File: config.mk
export PLATFORM = ihp-sg13g2
export DESIGN_NAME = sm83_irq_ctrl
export DESIGN_NICKNAME = d
export VERILOG_FILES = /design/src/rtl/sm83_irq_ctrl.sv
export SDC_FILE = /design/constraint.sdc
export NUM_CORES = 1
export LEC_CHECK = 0
export BUFFER_PORTS_ARGS = -buffer_cell sg13g2_buf_2
export CORE_AREA = 18 18 97 100
export CTS_BUF_LIST = sg13g2_buf_2
export DETAILED_ROUTE_END_ITERATION = 8
export DIE_AREA = 0 0 115 118
export GPL_TIMING_DRIVEN = 1
export HOLD_SLACK_MARGIN = 0.15
export PLACE_DENSITY = 0.68
export SKIP_LAST_GASP = 1
export SLEW_MARGIN = 10
export SYNTH_ARGS = -nofsm -noshare
export SYNTH_HDL_FRONTEND = slang
export SYNTH_SLANG_ARGS = --single-unit
export TNS_END_PERCENT = 1
File: constraint.sdc
create_clock -name clk -period 1.7 [get_ports clk]
set_input_delay 0.085 -clock clk [delete_from_list [all_inputs] [get_ports clk]]
set_output_delay 0.085 -clock clk [all_outputs]
set_load 0.1 [all_outputs]
File: src/rtl/sm83_irq_ctrl.sv
// SM83-style interrupt controller: IF/IE registers, IME enable sequencing with
// one-instruction EI delay, and a two-state dispatch handshake to the CPU core.
module sm83_irq_ctrl #(
  parameter int          N_SRC      = 5,
  parameter logic [7:0]  VEC_BASE   = 8'h40,
  parameter logic [7:0]  VEC_STRIDE = 8'h08,
  parameter logic [15:0] IF_ADDR    = 16'hFF0F,
  parameter logic [15:0] IE_ADDR    = 16'hFFFF
) (
  input  logic             clk,
  input  logic             rst,
  input  logic [N_SRC-1:0] irq_req,
  input  logic [15:0]      bus_addr,
  input  logic [7:0]       bus_wdata,
  input  logic             bus_we,
  output logic [7:0]       bus_rdata,
  output logic             bus_hit,
  input  logic             ei,
  input  logic             di,
  input  logic             reti,
  input  logic             instr_boundary,
  input  logic             int_ack,
  output logic             ime,
  output logic             int_pending,
  output logic             int_take,
  output logic [7:0]       int_vec
);

  typedef enum logic [1:0] {IME_OFF, IME_ARMED, IME_ON} ime_state_t;
  typedef enum logic {D_IDLE, D_REQ} disp_state_t;

  // Unimplemented IF bits read back as 1.
  localparam logic [7:0] IF_PAD = 8'(8'hFF << N_SRC);

  logic [N_SRC-1:0] if_q, if_d;
  logic [7:0]       ie_q, ie_d;
  ime_state_t       ime_q, ime_d;
  disp_state_t      disp_q, disp_d;
  logic [2:0]       idx_q, idx_d;

  logic             sel_if, sel_ie;
  logic [N_SRC-1:0] pend_vec;
  logic [2:0]       low_idx;
  logic             ack_fire;

  assign sel_if   = (bus_addr == IF_ADDR);
  assign sel_ie   = (bus_addr == IE_ADDR);
  assign pend_vec = ie_q[N_SRC-1:0] & if_q;
  assign ack_fire = int_ack && (disp_q == D_REQ);

  always_comb begin
    bus_hit   = sel_if || sel_ie;
    bus_rdata = 8'h00;
    if (sel_if)
      bus_rdata = IF_PAD | 8'(if_q);
    else if (sel_ie)
      bus_rdata = ie_q;
    int_pending = |pend_vec;
  end

  always_comb begin
    low_idx = 3'd0;
    for (int i = N_SRC - 1; i >= 0; i--) begin
      if (pend_vec[i])
        low_idx = 3'(i);
    end
  end

  // Per-bit priority: peripheral set beats dispatch clear beats bus write.
  always_comb begin
    if_d = if_q;
    for (int i = 0; i < N_SRC; i++) begin
      if (bus_we && sel_if)
        if_d[i] = bus_wdata[i];
      if (ack_fire && (idx_q == 3'(i)))
        if_d[i] = 1'b0;
      if (irq_req[i])
        if_d[i] = 1'b1;
    end
    ie_d = (bus_we && sel_ie) ? bus_wdata : ie_q;
  end

  always_comb begin
    ime_d = ime_q;
    if (di)
      ime_d = IME_OFF;
    else if (reti)
      ime_d = IME_ON;
    else if (ack_fire)
      ime_d = IME_OFF;
    else if (ei) begin
      if (ime_q == IME_OFF)
        ime_d = IME_ARMED;
    end else if ((ime_q == IME_ARMED) && instr_boundary)
      ime_d = IME_ON;
  end

  always_comb begin
    disp_d = disp_q;
    idx_d  = idx_q;
    case (disp_q)
      D_IDLE: begin
        if (ime && int_pending && instr_boundary) begin
          disp_d = D_REQ;
          idx_d  = low_idx;
        end
      end
      D_REQ: begin
        if (int_ack)
          disp_d = D_IDLE;
      end
      default: disp_d = D_IDLE;
    endcase
  end

  always_comb begin
    ime      = (ime_q == IME_ON);
    int_take = (disp_q == D_REQ);
    int_vec  = int_take ? (VEC_BASE + 8'(idx_q) * VEC_STRIDE) : 8'h00;
  end

  always_ff @(posedge clk) begin
    if (rst) begin
      if_q   <= '0;
      ie_q   <= 8'h00;
      ime_q  <= IME_OFF;
      disp_q <= D_IDLE;
      idx_q  <= 3'd0;
    end else begin
      if_q   <= if_d;
      ie_q   <= ie_d;
      ime_q  <= ime_d;
      disp_q <= disp_d;
      idx_q  <= idx_d;
    end
  end

endmodule

# Yosys cells after proc, flatten, opt, wreduce, memory -nomap -nowiden
# Index checks and enable logic that the tools add are counted.
op_classes:
  n_addsub: 1
  eq_ne: 10
  muxes: 31
  bitwise_logic: 2
  n_reduce_logical: 27
op_table:
  columns: ["op", "n"]
  rows:
  - ["$eq A16 B16 Y1 const B", 2]
  - ["$mux W8", 3]
  - ["$mux W1", 17]
  - ["$mux W3", 5]
  - ["$reduce_bool A3 Y1", 5]
  - ["$logic_and A1 B1 Y1", 11]
  - ["$mux W2", 5]
  - ["$add A7 B6 Y8 const A", 1]
  - ["$eq A3 B2 Y1 const B", 2]
  - ["$reduce_and A2 Y1", 3]
  - ["$and A5 B5 Y5", 1]
  - ["$reduce_or A5 Y1", 1]
  - ["$ne A4 B1 Y1 const B", 1]
  - ["$reduce_bool A4 Y1", 1]
  - ["$reduce_or A4 Y1", 1]
  - ["$eq A3 B1 Y1 const B", 1]
  - ["$eq A3 B3 Y1 const B", 1]
  - ["$logic_not A3 Y1", 1]
  - ["$eq A2 B1 Y1 const B", 1]
  - ["$eq A2 B2 Y1 const B", 1]
  - ["$logic_not A2 Y1", 1]
  - ["$ne A2 B1 Y1 const B", 1]
  - ["$pmux W1 S2", 1]
  - ["$reduce_bool A2 Y1", 1]
  - ["other kinds (3)", 3]
word_totals:
  register_bits: 19
  inputBits: 37
  out_inout_bits: 20
  elab_cells: 81

# Logic depth before layout (Yosys ltp)
# Gate-level depths: netlist of run 1.
logic_depth:
  word_depth: 6
  ltp_mapped: 5
  depth_no_buf: 4

# Worst setup path before layout of run 1
# OpenSTA, ideal clock, no wires.
synth_timing:
  kind: "register to register"
  startpoint: "register if_q[1]"
  endpoint: "register idx_q[0]"
  setup_ns: 0.126
  t_arrival_ns: 1.349
  t_required_ns: 1.574
  setup_slack_ns: 0.225
  stages_incl_launch_ff: 5
  path_buffers: 0
  period_less_slack_ns: 1.475
  path_cell_list: "dfrbpq_1 > a22oi_1 > nand3_1 > a21o_1 > a21oi_1"
synth_between:
  elab_chain_len: 5
  elab_cells_between_ends: 7
  classes_between: "mux: 2; bitwise: 1; reduce/logical: 4"
synth_rtl:
  columns: ["element", "line_no", "source"]
  rows:
  - ["start, declared", "35", "logic [N_SRC-1:0] if_q, if_d;"]
  - ["start signal, assigned", "130", "if_q <= if_d;"]
  - ["$and A5 B5 Y5", "48", "assign pend_vec = ie_q[N_SRC-1:0] & if_q;"]
  - ["$reduce_or A5 Y1", "58", "int_pending = |pend_vec;"]
  - ["net int_pending", "24", "output logic int_pending,"]
  - ["$logic_and A1 B1 Y1 (2 in series)", "103", "if (ime && int_pending && instr_boundary) begin"]
  - ["$reduce_and A2 Y1 (no line)", null, null]
  - ["end signal, assigned", "134", "idx_q <= idx_d;"]
  - ["end, declared", "39", "logic [2:0] idx_q, idx_d;"]
# The timed path passes the listed nets, and every way through them passes these cells.
# A chain may end at the register's enable or synchronous reset.

# Worst setup path in the final report of run 1
layout_timing:
  startpoint: "input bus_addr[2]"
  endpoint: "register if_q[2]"
layout_between:
  elab_chain_len: 3
layout_rtl:
  columns: ["element", "line_no", "source"]
  rows:
  - ["start, declared", "13", "input logic [15:0] bus_addr,"]
  - ["$eq A16 B16 Y1", "46", "assign sel_if = (bus_addr == IF_ADDR);"]
  - ["$logic_and A1 B1 Y1", "73", "if (bus_we && sel_if)"]
  - ["$reduce_bool A3 Y1 (no line)", null, null]
# No other way between the ends.

==> results of run 1 <==
[per-layer routing]
metal | wire (µm) | global-route usage | share of wire
Metal5 | 0 | 0 | 0
Metal4 | 119 | 0 | 0.021
Metal2 | 3280 | 0.157 | 0.57
Metal3 | 2380 | 0.0918 | 0.41
[cell families (layout without fill, tap and decap cells)]
| group | after synthesis | after routing |
|---|---|---|
| and+or+nand+nor | 78 | 78 |
| AOI/OAI and AO/OA | 44 | 44 |
| buffers and inverters | 24 | 104 |
| DFF | 19 | 19 |
| other | 2 | 23 |
[metrics by stage]
| step | hold WS [ns] | total power [mW] |
|---|---|---|
| after floorplan | 0.143 | 0.688 |
| after global placement | 0.215 | 0.726 |
| after detailed placement | 0.216 | 0.727 |
| after CTS | 0.159 | 0.910 |
| after global routing | 0.165 | 0.941 |
| final | 0.164 | 0.904 |
[power groups by stage]
| stage | Sequential [mW] | Clock [mW] | Combinational [mW] |
|---|---|---|---|
| finish | 0.620 | 0.157 | 0.127 |
| detailed placement | 0.630 | 0 | 0.0969 |
| global placement | 0.630 | 0 | 0.0963 |
| floorplan | 0.627 | 0 | 0.0611 |
| global route | 0.619 | 0.184 | 0.137 |
| CTS | 0.620 | 0.165 | 0.125 |
[how the worst max path moves through the flow]
stage	slack (ns)	to	from	depth (start not counted)
after floorplan	0.23	idx_q[0]$_SDFFE_PP0P_	if_q[1]$_SDFFE_PP0P_	4
after global placement	0.31	bus_rdata[1]	bus_addr[2]	7
after detailed placement	0.29	bus_rdata[2]	bus_addr[2]	7
after CTS	0.29	bus_rdata[2]	bus_addr[2]	7
after global routing	0.17	bus_rdata[2]	bus_addr[2]	7
final	0.24	if_q[2]$_SDFFE_PP0P_	bus_addr[2]	7
[registers in the layout, summed over array words and instances (netlist names)]
register,cells
ime_q,2
int_take,1
if_q,5
idx_q,3
ie_q,8
[worst max-delay path, cell delays in order]
cell and delay (ns):
buf_2 0.05, nand4_1 0.26, nor4_2 0.42, buf_1 0.17
a21o_1 0.11, nand3_1 0.06, dlygate4sd3_1 0.39
[final cells by class]
class | instances | area [µm²]
tie | 23 | 167
fill | 383 | 2870
multi-input combinational | 122 | 1260
clock inverter | 1 | 5.44
timing repair buffer | 86 | 900
clock buffer | 5 | 45.4
inverter | 12 | 65.3
sequential | 19 | 931
[cell usage after synthesis (2+ instances only)]
library cell  number  area (µm²)
a221oi_1           4        58.1
nand2_1            8        58.1
nand3_1           11        99.8
nand3b_1           6        76.2
nor2b_1            8        72.6
nor2_1             3        21.8
nor4_2             4        87.1
dfrbpq_1          19         931
nand4_1           10         109
buf_8              2        47.2
and2_1             5        45.4
or3_1              3        38.1
nor3_1             2        18.1
nand2b_1          12         109
or2_1              3        27.2
o21ai_1           14         127
buf_1             10        72.6
inv_1             12        65.3
a21oi_1           12         109
a22oi_1            8        86.8
a21o_1             6        76.2
[what timing repair did]
| item | 4_1_cts | 5_1_grt |
|---|---|---|
| endpoints found under the setup margin | 0 | 0 |
| hold buffers | 20 | 0 |
| hold endpoints to repair | 16 | 0 |
[layout by cell type, fill, tap and decap left out]
master / Yosys / routed
buf_2: 0 / 57
dlygate4sd3_1: 0 / 20
dfrbpq_1: 19 / 19
tiehi: 1 / 19
o21ai_1: 14 / 14
buf_1: 10 / 14
inv_1: 12 / 13
nand2b_1: 12 / 12
a21oi_1: 12 / 12
nand3_1: 11 / 11
nand4_1: 10 / 10
a22oi_1: 8 / 8
nor2b_1: 8 / 8
nand2_1: 8 / 8
a21o_1: 6 / 6
nand3b_1: 6 / 6
and2_1: 5 / 5
nor4_2: 4 / 4
a221oi_1: 4 / 4
tielo: 1 / 4
or2_1: 3 / 3
nor2_1: 3 / 3
or3_1: 3 / 3
nor3_1: 2 / 2
or4_1: 1 / 1
or4_2: 1 / 1
nor4_1: 1 / 1
==> impl_metrics.env, run 1 <==
export IMPL_ys_seq_elements=19
export IMPL_drive_above_1_share=0.231
export IMPL_rrSetupSlack_ns=0.40
export IMPL_fin_crit_sh=0.859
export IMPL_grt_first_pass_wirelength_mm=9.15
export IMPL_fin_worst_skew_ns=0.00982
export IMPL_nWellTaps=0
export IMPL_cts_reportedPaths_clkPinSlew_ns=0.06
export IMPL_r2r_cells=5
export IMPL_hold_depth=3
export IMPL_syn_area_um2=2390
export IMPL_grt_max_degree=9
export IMPL_cp_max_fo=8
export IMPL_combPwrFrac=0.141
export IMPL_finalCriticalPeriod_ns=1.46
export IMPL_cts_setup_buffers=0
export IMPL_holdPathEnd="if_q[4]$_SDFFE_PP0P_"
export IMPL_fin_cells=268
export IMPL_fin_nets=306
export IMPL_antenna_found_initial=0
export IMPL_tns_ns=0
export IMPL_die_area_um2=13600
export IMPL_max_cap_viol_count=0
export IMPL_placed_area_um2=3000
export IMPL_r2r_end="if_q[2]$_SDFFE_PP0P_"
export IMPL_ys_seq_area_frac=0.389
export IMPL_clock_latency_ns=0.19
export IMPL_ir_worst_vdd_mv=2.68
export IMPL_synth_comb_area_leader="simple AND/OR/NAND/NOR gates"
export IMPL_cts_root_buf="buf_2"
export IMPL_rsz0062_at_grt="false"
export IMPL_place_ws_ns=0.290
export IMPL_ctsResizeCount=0
export IMPL_drc=0
export IMPL_pin_count=57
export IMPL_h_tree_depth=2
export IMPL_first_global_vias=1519
export IMPL_finalHoldViolCount=0
export IMPL_drt_pass1_iter_count=4
export IMPL_synth_cell_types=26
export IMPL_synth_xor_area_share=0
export IMPL_p_leak_nw=194
export IMPL_post_route_cell_area_um2=3370
export IMPL_wl_per_cell_um=21.6
export IMPL_avgSynthCellArea_um2=14.3
export IMPL_status="complete, no violations"
export IMPL_fp_dieH_um=118
export IMPL_arrival_ns=1.54
export IMPL_cts_buffer_depth=2
export IMPL_cell_internal_pwr_uw=737
export IMPL_ys_warn_count=1
export IMPL_track_usage=0.0606
export IMPL_slew_headroom=0.809
export IMPL_p_per_area_nw_per_um2=268
export IMPL_swShare=0.185
export IMPL_min_path_type="primary input to flip-flop"
export IMPL_rows=21
export IMPL_syn_inst=167
export IMPL_fmax_ghz=0.685
export IMPL_cp_start_kind="primary input"
export IMPL_worstHoldStart="rst"
export IMPL_gp_congestion=0.470
export IMPL_hpwlAfterDp_mm=4.52
export IMPL_pwr_share_seq=0.685
export IMPL_setup_viol=0
export IMPL_wl_mm=5.79
export IMPL_syn_to_final_growth_pct=41.1
export IMPL_post_route_util=0.540
export IMPL_tightest_slew_ns=0.478
export IMPL_cp_end_kind="flip-flop"
export IMPL_slew_violations=0
export IMPL_numPortBuffers=52
export IMPL_grt_overflow=0
export IMPL_core_area_um2=6250
export IMPL_synth_mux_area_frac=0
export IMPL_drv_fanout=0
export IMPL_p_sw_uw=167
export IMPL_clkPwrFrac=0.174
export IMPL_die_w_um=115
export IMPL_drt_iter0_markers=99
export IMPL_viasPerCell=5.39
export IMPL_ys_flop_type="dfrbpq_1"
export IMPL_dp_cells=242
export IMPL_drtAntennaViolNets=0
export IMPL_worstPathRequired_ns=1.78
export IMPL_r2r_start="int_take$_SDFF_PP0_"
export IMPL_cts_sinks=19
export IMPL_finalWorstSetupSlack_ns=0.240
export IMPL_cts_made_buffers=5
export IMPL_synth_compound_area_frac=0.191
export IMPL_synth_simple_area_share=0.336
export IMPL_start_util=0.383
export IMPL_via_count=1444
export IMPL_diodes=0
export IMPL_crit_type="primary input to flip-flop"
export IMPL_cts_tree="built"
No activity file was read; power rests on OpenSTA's default activity.
==> run 2: changes to the inputs <==
--- a/config.mk
+++ b/config.mk
@@ -5,7 +5,7 @@
 export SDC_FILE = /design/constraint.sdc
 export NUM_CORES = 1
 export LEC_CHECK = 0
-export BUFFER_PORTS_ARGS = -buffer_cell sg13g2_buf_2
+export BUFFER_PORTS_ARGS = -buffer_cell sg13g2_buf_4
 export CORE_AREA = 18 18 97 100
 export CTS_BUF_LIST = sg13g2_buf_2
 export DETAILED_ROUTE_END_ITERATION = 8
==> constraint.sdc (replaced) <==
create_clock -name clk -period 1.7 [get_ports clk]
set_input_delay 0.34 -clock clk [delete_from_list [all_inputs] [get_ports clk]]
set_output_delay 0.34 -clock clk [all_outputs]
set_load 0.1 [all_outputs]
==> run 2 against run 1 <==
Combinational power is 7% lower. Design area increased by 0.65%. Die area did not move. Wire length is 3.0% lower. Critical endpoint is now bus_rdata[0]. Critical path type is now primary input to primary output. First-iteration DRC count is 29% lower. Maximum frequency is 13% lower. Sequential power about the same. Sequential share of layout area fell by 0.18 points. Total power is 1.1% lower. Flip-flop and latch count stayed put. Global-route usage unchanged. Largest cell class unchanged.
==> impl_metrics.env, run 2 (same netlist as run 1, synthesis figures left out) <==
export IMPL_ir_worst_vdd_mv=1.87
export IMPL_place_ws_ns=0.0405
export IMPL_r2r_cells=4
export IMPL_cp_start_kind="primary input"
export IMPL_nWellTaps=0
export IMPL_cts_made_buffers=5
export IMPL_via_count=1401
export IMPL_cp_slowest_cell="buf_1"
export IMPL_worstPathRequired_ns=1.36
export IMPL_fin_worst_skew_ns=0.00915
export IMPL_startpoint="bus_addr[12]"
export IMPL_final_cell_mix="52 x buf_4, 19 x dfrbpq_1, 19 x tiehi, 19 x buf_1, 14 x o21ai_1"
export IMPL_cts_root_buf="buf_2"
export IMPL_crit_path_end="bus_rdata[0]"
export IMPL_fin_crit_sh=0.984
export IMPL_wl_per_cell_um=21.9
export IMPL_grt_max_degree=9
export IMPL_largest_reg_flops=8
export IMPL_drive_above_1_share=0.258
export IMPL_slew_violations=0
export IMPL_wl_metal2_mm=3.08
export IMPL_regMostFlops="ie_q"
export IMPL_worst_path_largest_cell_delay_ns=0.19
export IMPL_drc=0
export IMPL_core_area_um2=6250
export IMPL_cp_depth=8
export IMPL_pin_count=57
export IMPL_cts_buffer_depth=2
export IMPL_crit_type="primary input to primary output"
export IMPL_p_per_area_nw_per_um2=263
export IMPL_cp_end_kind="primary output"
export IMPL_die_area_um2=13600
export IMPL_finalCriticalPeriod_ns=1.67
export IMPL_finalHoldViolCount=0
export IMPL_h_tree_depth=2
export IMPL_hold_depth=2
export IMPL_min_path_type="primary input to flip-flop"
export IMPL_drtAntennaViolNets=0
export IMPL_p_leak_nw=197
export IMPL_cts_hold_buf=0
export IMPL_fin_cells=256
export IMPL_final_common_cell="buf_4"
export IMPL_r2r_end="idx_q[2]$_SDFFE_PP0P_"
export IMPL_routed_wl_metal4_um=136
export IMPL_cts_reportedPaths_clkPinSlew_ns=0.05
export IMPL_max_cap_viol_count=0
export IMPL_drt_pass1_iter_count=4
export IMPL_clock_latency_ns=0.19
export IMPL_hpwlAfterDp_mm=4.67
export IMPL_cp_max_fo=6
export IMPL_dr_wl_metal3_mm=2.40
export IMPL_top_regs="ie_q (8), if_q (5), idx_q (3)"
export IMPL_cts_tree="built"
export IMPL_rrSetupSlack_ns=0.60
export IMPL_cp_top_family="buffers and inverters"
export IMPL_diodes=0
export IMPL_cts_sinks=19
export IMPL_die_w_um=115
export IMPL_syn_to_final_growth_pct=42.0
export IMPL_rsz0062_at_grt="true"
export IMPL_fmax_ghz=0.598
export IMPL_arrival_ns=1.33
export IMPL_fp_dieH_um=118
export IMPL_crit_chain="buf_4 > nand4_1 > buf_2 > nor4_2 > buf_1 > a22oi_1 > inv_2 > buf_4"
export IMPL_status="complete, no violations"
export IMPL_grt_first_pass_wirelength_mm=9.22
export IMPL_viasPerCell=5.47
export IMPL_grt_overflow=0
export IMPL_final_fill_count=370
export IMPL_fin_nets=294
export IMPL_r2r_start="ime_q[1]$_SDFFE_PP0P_"
export IMPL_start_util=0.383
export IMPL_setup_viol=0
export IMPL_post_route_util=0.544
export IMPL_cpMostUsedCell="buf_4"
export IMPL_wl_mm=5.61
export IMPL_antenna_found_initial=0
export IMPL_crit_buf_inv=5
export IMPL_numPortBuffers=52
export IMPL_slew_headroom=0.814
export IMPL_rows=21
export IMPL_drv_fanout=0
export IMPL_dp_cells=247
export IMPL_tns_ns=0
export IMPL_finalWorstSetupSlack_ns=0.0269
export IMPL_tightest_slew_ns=0.465
export IMPL_drt_iter0_markers=70
export IMPL_track_usage=0.0606
export IMPL_gp_congestion=0.476
export IMPL_first_global_vias=1504
-- run 2: layout make-up --
cell class / instances / area [µm²] / share of cell area
Clock buffer: 5 / 45.4 / 0.0134
Clock inverter: 1 / 5.44 / 0.00160
Inverter: 12 / 67.1 / 0.0198
Multi-Input combinational cell: 122 / 1260 / 0.371
Sequential cell: 19 / 931 / 0.274
Tie cell: 23 / 167 / 0.0491
Timing Repair Buffer: 74 / 920 / 0.271
-- run 2: metrics by stage --
stage | cell area [µm²] | hold WS (ns) | power [mW]
CTS | 3370 | 0.277 | 0.899
global placement | 3320 | 0.297 | 0.746
floorplan | 2550 | 0.280 | 0.688
finish | 3400 | 0.281 | 0.894
detailed placement | 3320 | 0.298 | 0.746
global route | 3400 | 0.265 | 0.927
-- run 2: how the worst min path moves through the flow --
stage	startpoint	endpoint	slack (ns)
2_1_floorplan	ie_q[5]$_SDFFE_PP0P_	ie_q[5]$_SDFFE_PP0P_	0.28
3_3_place_gp	ie_q[5]$_SDFFE_PP0P_	ie_q[5]$_SDFFE_PP0P_	0.30
3_5_place_dp	ie_q[5]$_SDFFE_PP0P_	ie_q[5]$_SDFFE_PP0P_	0.30
4_1_cts	di	ime_q[1]$_SDFFE_PP0P_	0.28
5_1_grt	di	ime_q[1]$_SDFFE_PP0P_	0.26
6_report	di	ime_q[1]$_SDFFE_PP0P_	0.28
-- run 2: power breakdown --
part,internal [mW],switching (mW)
Combinational,0.0596,0.0586
Sequential,0.612,0.00729
Clock,0.0603,0.0959
-- run 2: routing by layer --
metal | GRT usage | up-vias | part of all wire
Metal5 | 0 | - | 0
Metal4 | 0 | 0 | 0.024
Metal3 | 0.0954 | 14 | 0.43
Metal2 | 0.152 | 618 | 0.55
Metal1 | - | 769 | -
-- run 2: repair_timing --
action                                  CTS  global route
resized for setup                         0             1
setup buffers                             0             3
endpoints found under the setup margin    0             8
==> run 3: changes to the inputs <==
--- a/config.mk
+++ b/config.mk
@@ -6,10 +6,10 @@
 export NUM_CORES = 1
 export LEC_CHECK = 0
 export BUFFER_PORTS_ARGS = -buffer_cell sg13g2_buf_4
-export CORE_AREA = 18 18 97 100
+export CORE_AREA = 17 17 96 99
 export CTS_BUF_LIST = sg13g2_buf_2
 export DETAILED_ROUTE_END_ITERATION = 8
-export DIE_AREA = 0 0 115 118
+export DIE_AREA = 0 0 113 116
 export GPL_TIMING_DRIVEN = 1
 export HOLD_SLACK_MARGIN = 0.15
 export PLACE_DENSITY = 0.68
==> run 3 against run 2 <==
Sequential power is essentially flat. Wire length increased by 2.0%. Total power is 0.74% higher. Die area shrank 3.4%. Non-clock buffer count up 3. Global-route usage grew 0.27 points. First-iteration DRC count is 1.4% higher. Critical path type unchanged. Largest cell class unchanged. Largest power group unchanged.
==> impl_metrics.env, run 3 (same netlist as run 1, synthesis figures left out) <==
export IMPL_cts_hold_buf=0
export IMPL_r2r_cells=5
export IMPL_hold_slack_ns=0.274
export IMPL_status="complete, no violations"
export IMPL_cp_start_kind="primary input"
export IMPL_syn_to_final_growth_pct=43.3
export IMPL_setup_viol=0
export IMPL_wl_per_cell_um=22.1
export IMPL_swShare=0.187
export IMPL_drc=0
export IMPL_final_common_cell="buf_4"
export IMPL_nWellTaps=0
export IMPL_gp_congestion=0.468
export IMPL_diodes=0
export IMPL_grt_first_pass_wirelength_mm=9.42
export IMPL_min_path_type="primary input to flip-flop"
export IMPL_cts_tree="built"
export IMPL_slew_headroom=0.819
export IMPL_cp_max_fo=7
export IMPL_multi_input_area_um2=1260
export IMPL_finalHoldViolCount=0
export IMPL_startpoint="bus_addr[12]"
export IMPL_placed_area_um2=3330
export IMPL_wl_mm=5.73
export IMPL_fin_cells=259
export IMPL_drtAntennaViolNets=0
export IMPL_p_leak_nw=194
export IMPL_first_global_vias=1580
export IMPL_pwr_share_seq=0.687
export IMPL_cp_end_kind="primary output"
export IMPL_cell_internal_pwr_uw=732
export IMPL_p_per_area_nw_per_um2=263
export IMPL_die_w_um=113
export IMPL_worstPathRequired_ns=1.36
export IMPL_combPwrFrac=0.132
export IMPL_cts_made_buffers=5
export IMPL_fin_worst_skew_ns=0.00742
export IMPL_p_sw_uw=169
export IMPL_fin_crit_sh=0.976
export IMPL_drt_iter0_markers=71
export IMPL_final_fill_count=375
export IMPL_post_route_cell_area_um2=3430
export IMPL_die_area_um2=13100
export IMPL_drt_pass1_iter_count=4
export IMPL_crit_type="primary input to primary output"
export IMPL_rrSetupSlack_ns=0.58
export IMPL_fmax_ghz=0.603
export IMPL_hpwlAfterDp_mm=4.75
export IMPL_dp_cells=248
export IMPL_cts_root_buf="buf_2"
export IMPL_regMostFlops="ie_q"
export IMPL_tns_ns=0
export IMPL_final_cell_mix="51 x buf_4, 22 x buf_1, 19 x dfrbpq_1, 19 x tiehi, 14 x o21ai_1"
export IMPL_core_area_um2=6250
export IMPL_regArea_um2=931
export IMPL_rows=21
export IMPL_r2r_end="if_q[3]$_SDFFE_PP0P_"
export IMPL_track_usage=0.0633
export IMPL_place_ws_ns=0.0450
export IMPL_cts_buffer_depth=2
export IMPL_tightest_slew_ns=0.453
export IMPL_grt_overflow=0
export IMPL_clock_latency_ns=0.20
export IMPL_max_cap_viol_count=0
export IMPL_crit_path_end="bus_rdata[4]"
export IMPL_antenna_found_initial=0
export IMPL_cts_reportedPaths_clkPinSlew_ns=0.06
export IMPL_ir_worst_vdd_mv=3.29
export IMPL_arrival_ns=1.32
export IMPL_slew_violations=0
export IMPL_finalWorstSetupSlack_ns=0.0416
export IMPL_largest_reg_flops=8
export IMPL_pin_count=57
export IMPL_drive_above_1_share=0.255
export IMPL_via_count=1443
export IMPL_top_regs="ie_q (8), if_q (5), idx_q (3)"
export IMPL_fin_nets=297
export IMPL_clkPwrFrac=0.181
export IMPL_numPortBuffers=52
export IMPL_h_tree_depth=2
export IMPL_drv_fanout=0
export IMPL_grt_max_degree=9
export IMPL_fp_dieH_um=116
export IMPL_start_util=0.383
export IMPL_r2r_start="int_take$_SDFF_PP0_"
export IMPL_viasPerCell=5.57
export IMPL_cts_sinks=19
export IMPL_finalCriticalPeriod_ns=1.66
==> run 3: changes by cell type in the layout (fill, tap and decap cells not counted), sizes merged <==
cell,previous run,this run
buf,79,82
==> run 3: timing repair <==
item	in CTS	in global routing
setup buffers	0	5
endpoints found under the hold margin	0	0
setup endpoints to repair	0	5
resized for setup	0	1
==> run 3: how the worst min path moves through the flow <==
stage,startpoint,to,slack [ns],depth (start not counted)
6_report,di,ime_q[1]$_SDFFE_PP0P_,0.27,2
5_1_grt,di,ime_q[1]$_SDFFE_PP0P_,0.25,2
4_1_cts,di,ime_q[1]$_SDFFE_PP0P_,0.27,2
3_5_place_dp,ie_q[7]$_SDFFE_PP0P_,ie_q[7]$_SDFFE_PP0P_,0.30,2
3_3_place_gp,ie_q[7]$_SDFFE_PP0P_,ie_q[7]$_SDFFE_PP0P_,0.29,2
2_1_floorplan,ie_q[5]$_SDFFE_PP0P_,ie_q[5]$_SDFFE_PP0P_,0.28,2
==> run 3: cell type report <==
| type | count | area share |
|---|---|---|
| repair buffers | 77 | 0.277 |
| clock inverters | 1 | 0.00159 |
| tie cells | 23 | 0.0487 |
| multi-input cells | 122 | 0.368 |
| clock buffers | 5 | 0.0132 |
| inverters | 12 | 0.0196 |
| flip-flops and latches | 19 | 0.272 |
==> run 3: power groups by stage <==
stage | clock [mW] | combinational (mW) | sequential [mW]
after floorplan | 0 | 0.0611 | 0.627
after global routing | 0.190 | 0.130 | 0.619
after CTS | 0.169 | 0.117 | 0.619
after global placement | 0 | 0.116 | 0.630
after detailed placement | 0 | 0.117 | 0.630
final | 0.163 | 0.119 | 0.619
==> run 3: worst max-delay path, stage by stage <==
cell and delay [ns]:
buf_4 0.06, nand4_1 0.17, buf_1 0.13, nor4_2 0.17, buf_2 0.16, a22oi_1 0.08
inv_1 0.05, buf_4 0.16
==> run 3: per-layer routing <==
layer,share of wire,vias up,GRT usage,routed length (µm)
Metal4,0.013,0,0,72
Metal5,0,-,0,0
Metal2,0.58,644,0.161,3350
Metal1,-,774,-,-
Metal3,0.40,25,0.0983,2310
==> run 3: per-stage QoR <==
stage | utilization | power [mW]
global placement | 0.533 | 0.745
global route | 0.548 | 0.938
floorplan | - | 0.688
finish | 0.548 | 0.901
CTS | 0.541 | 0.905
detailed placement | 0.533 | 0.747
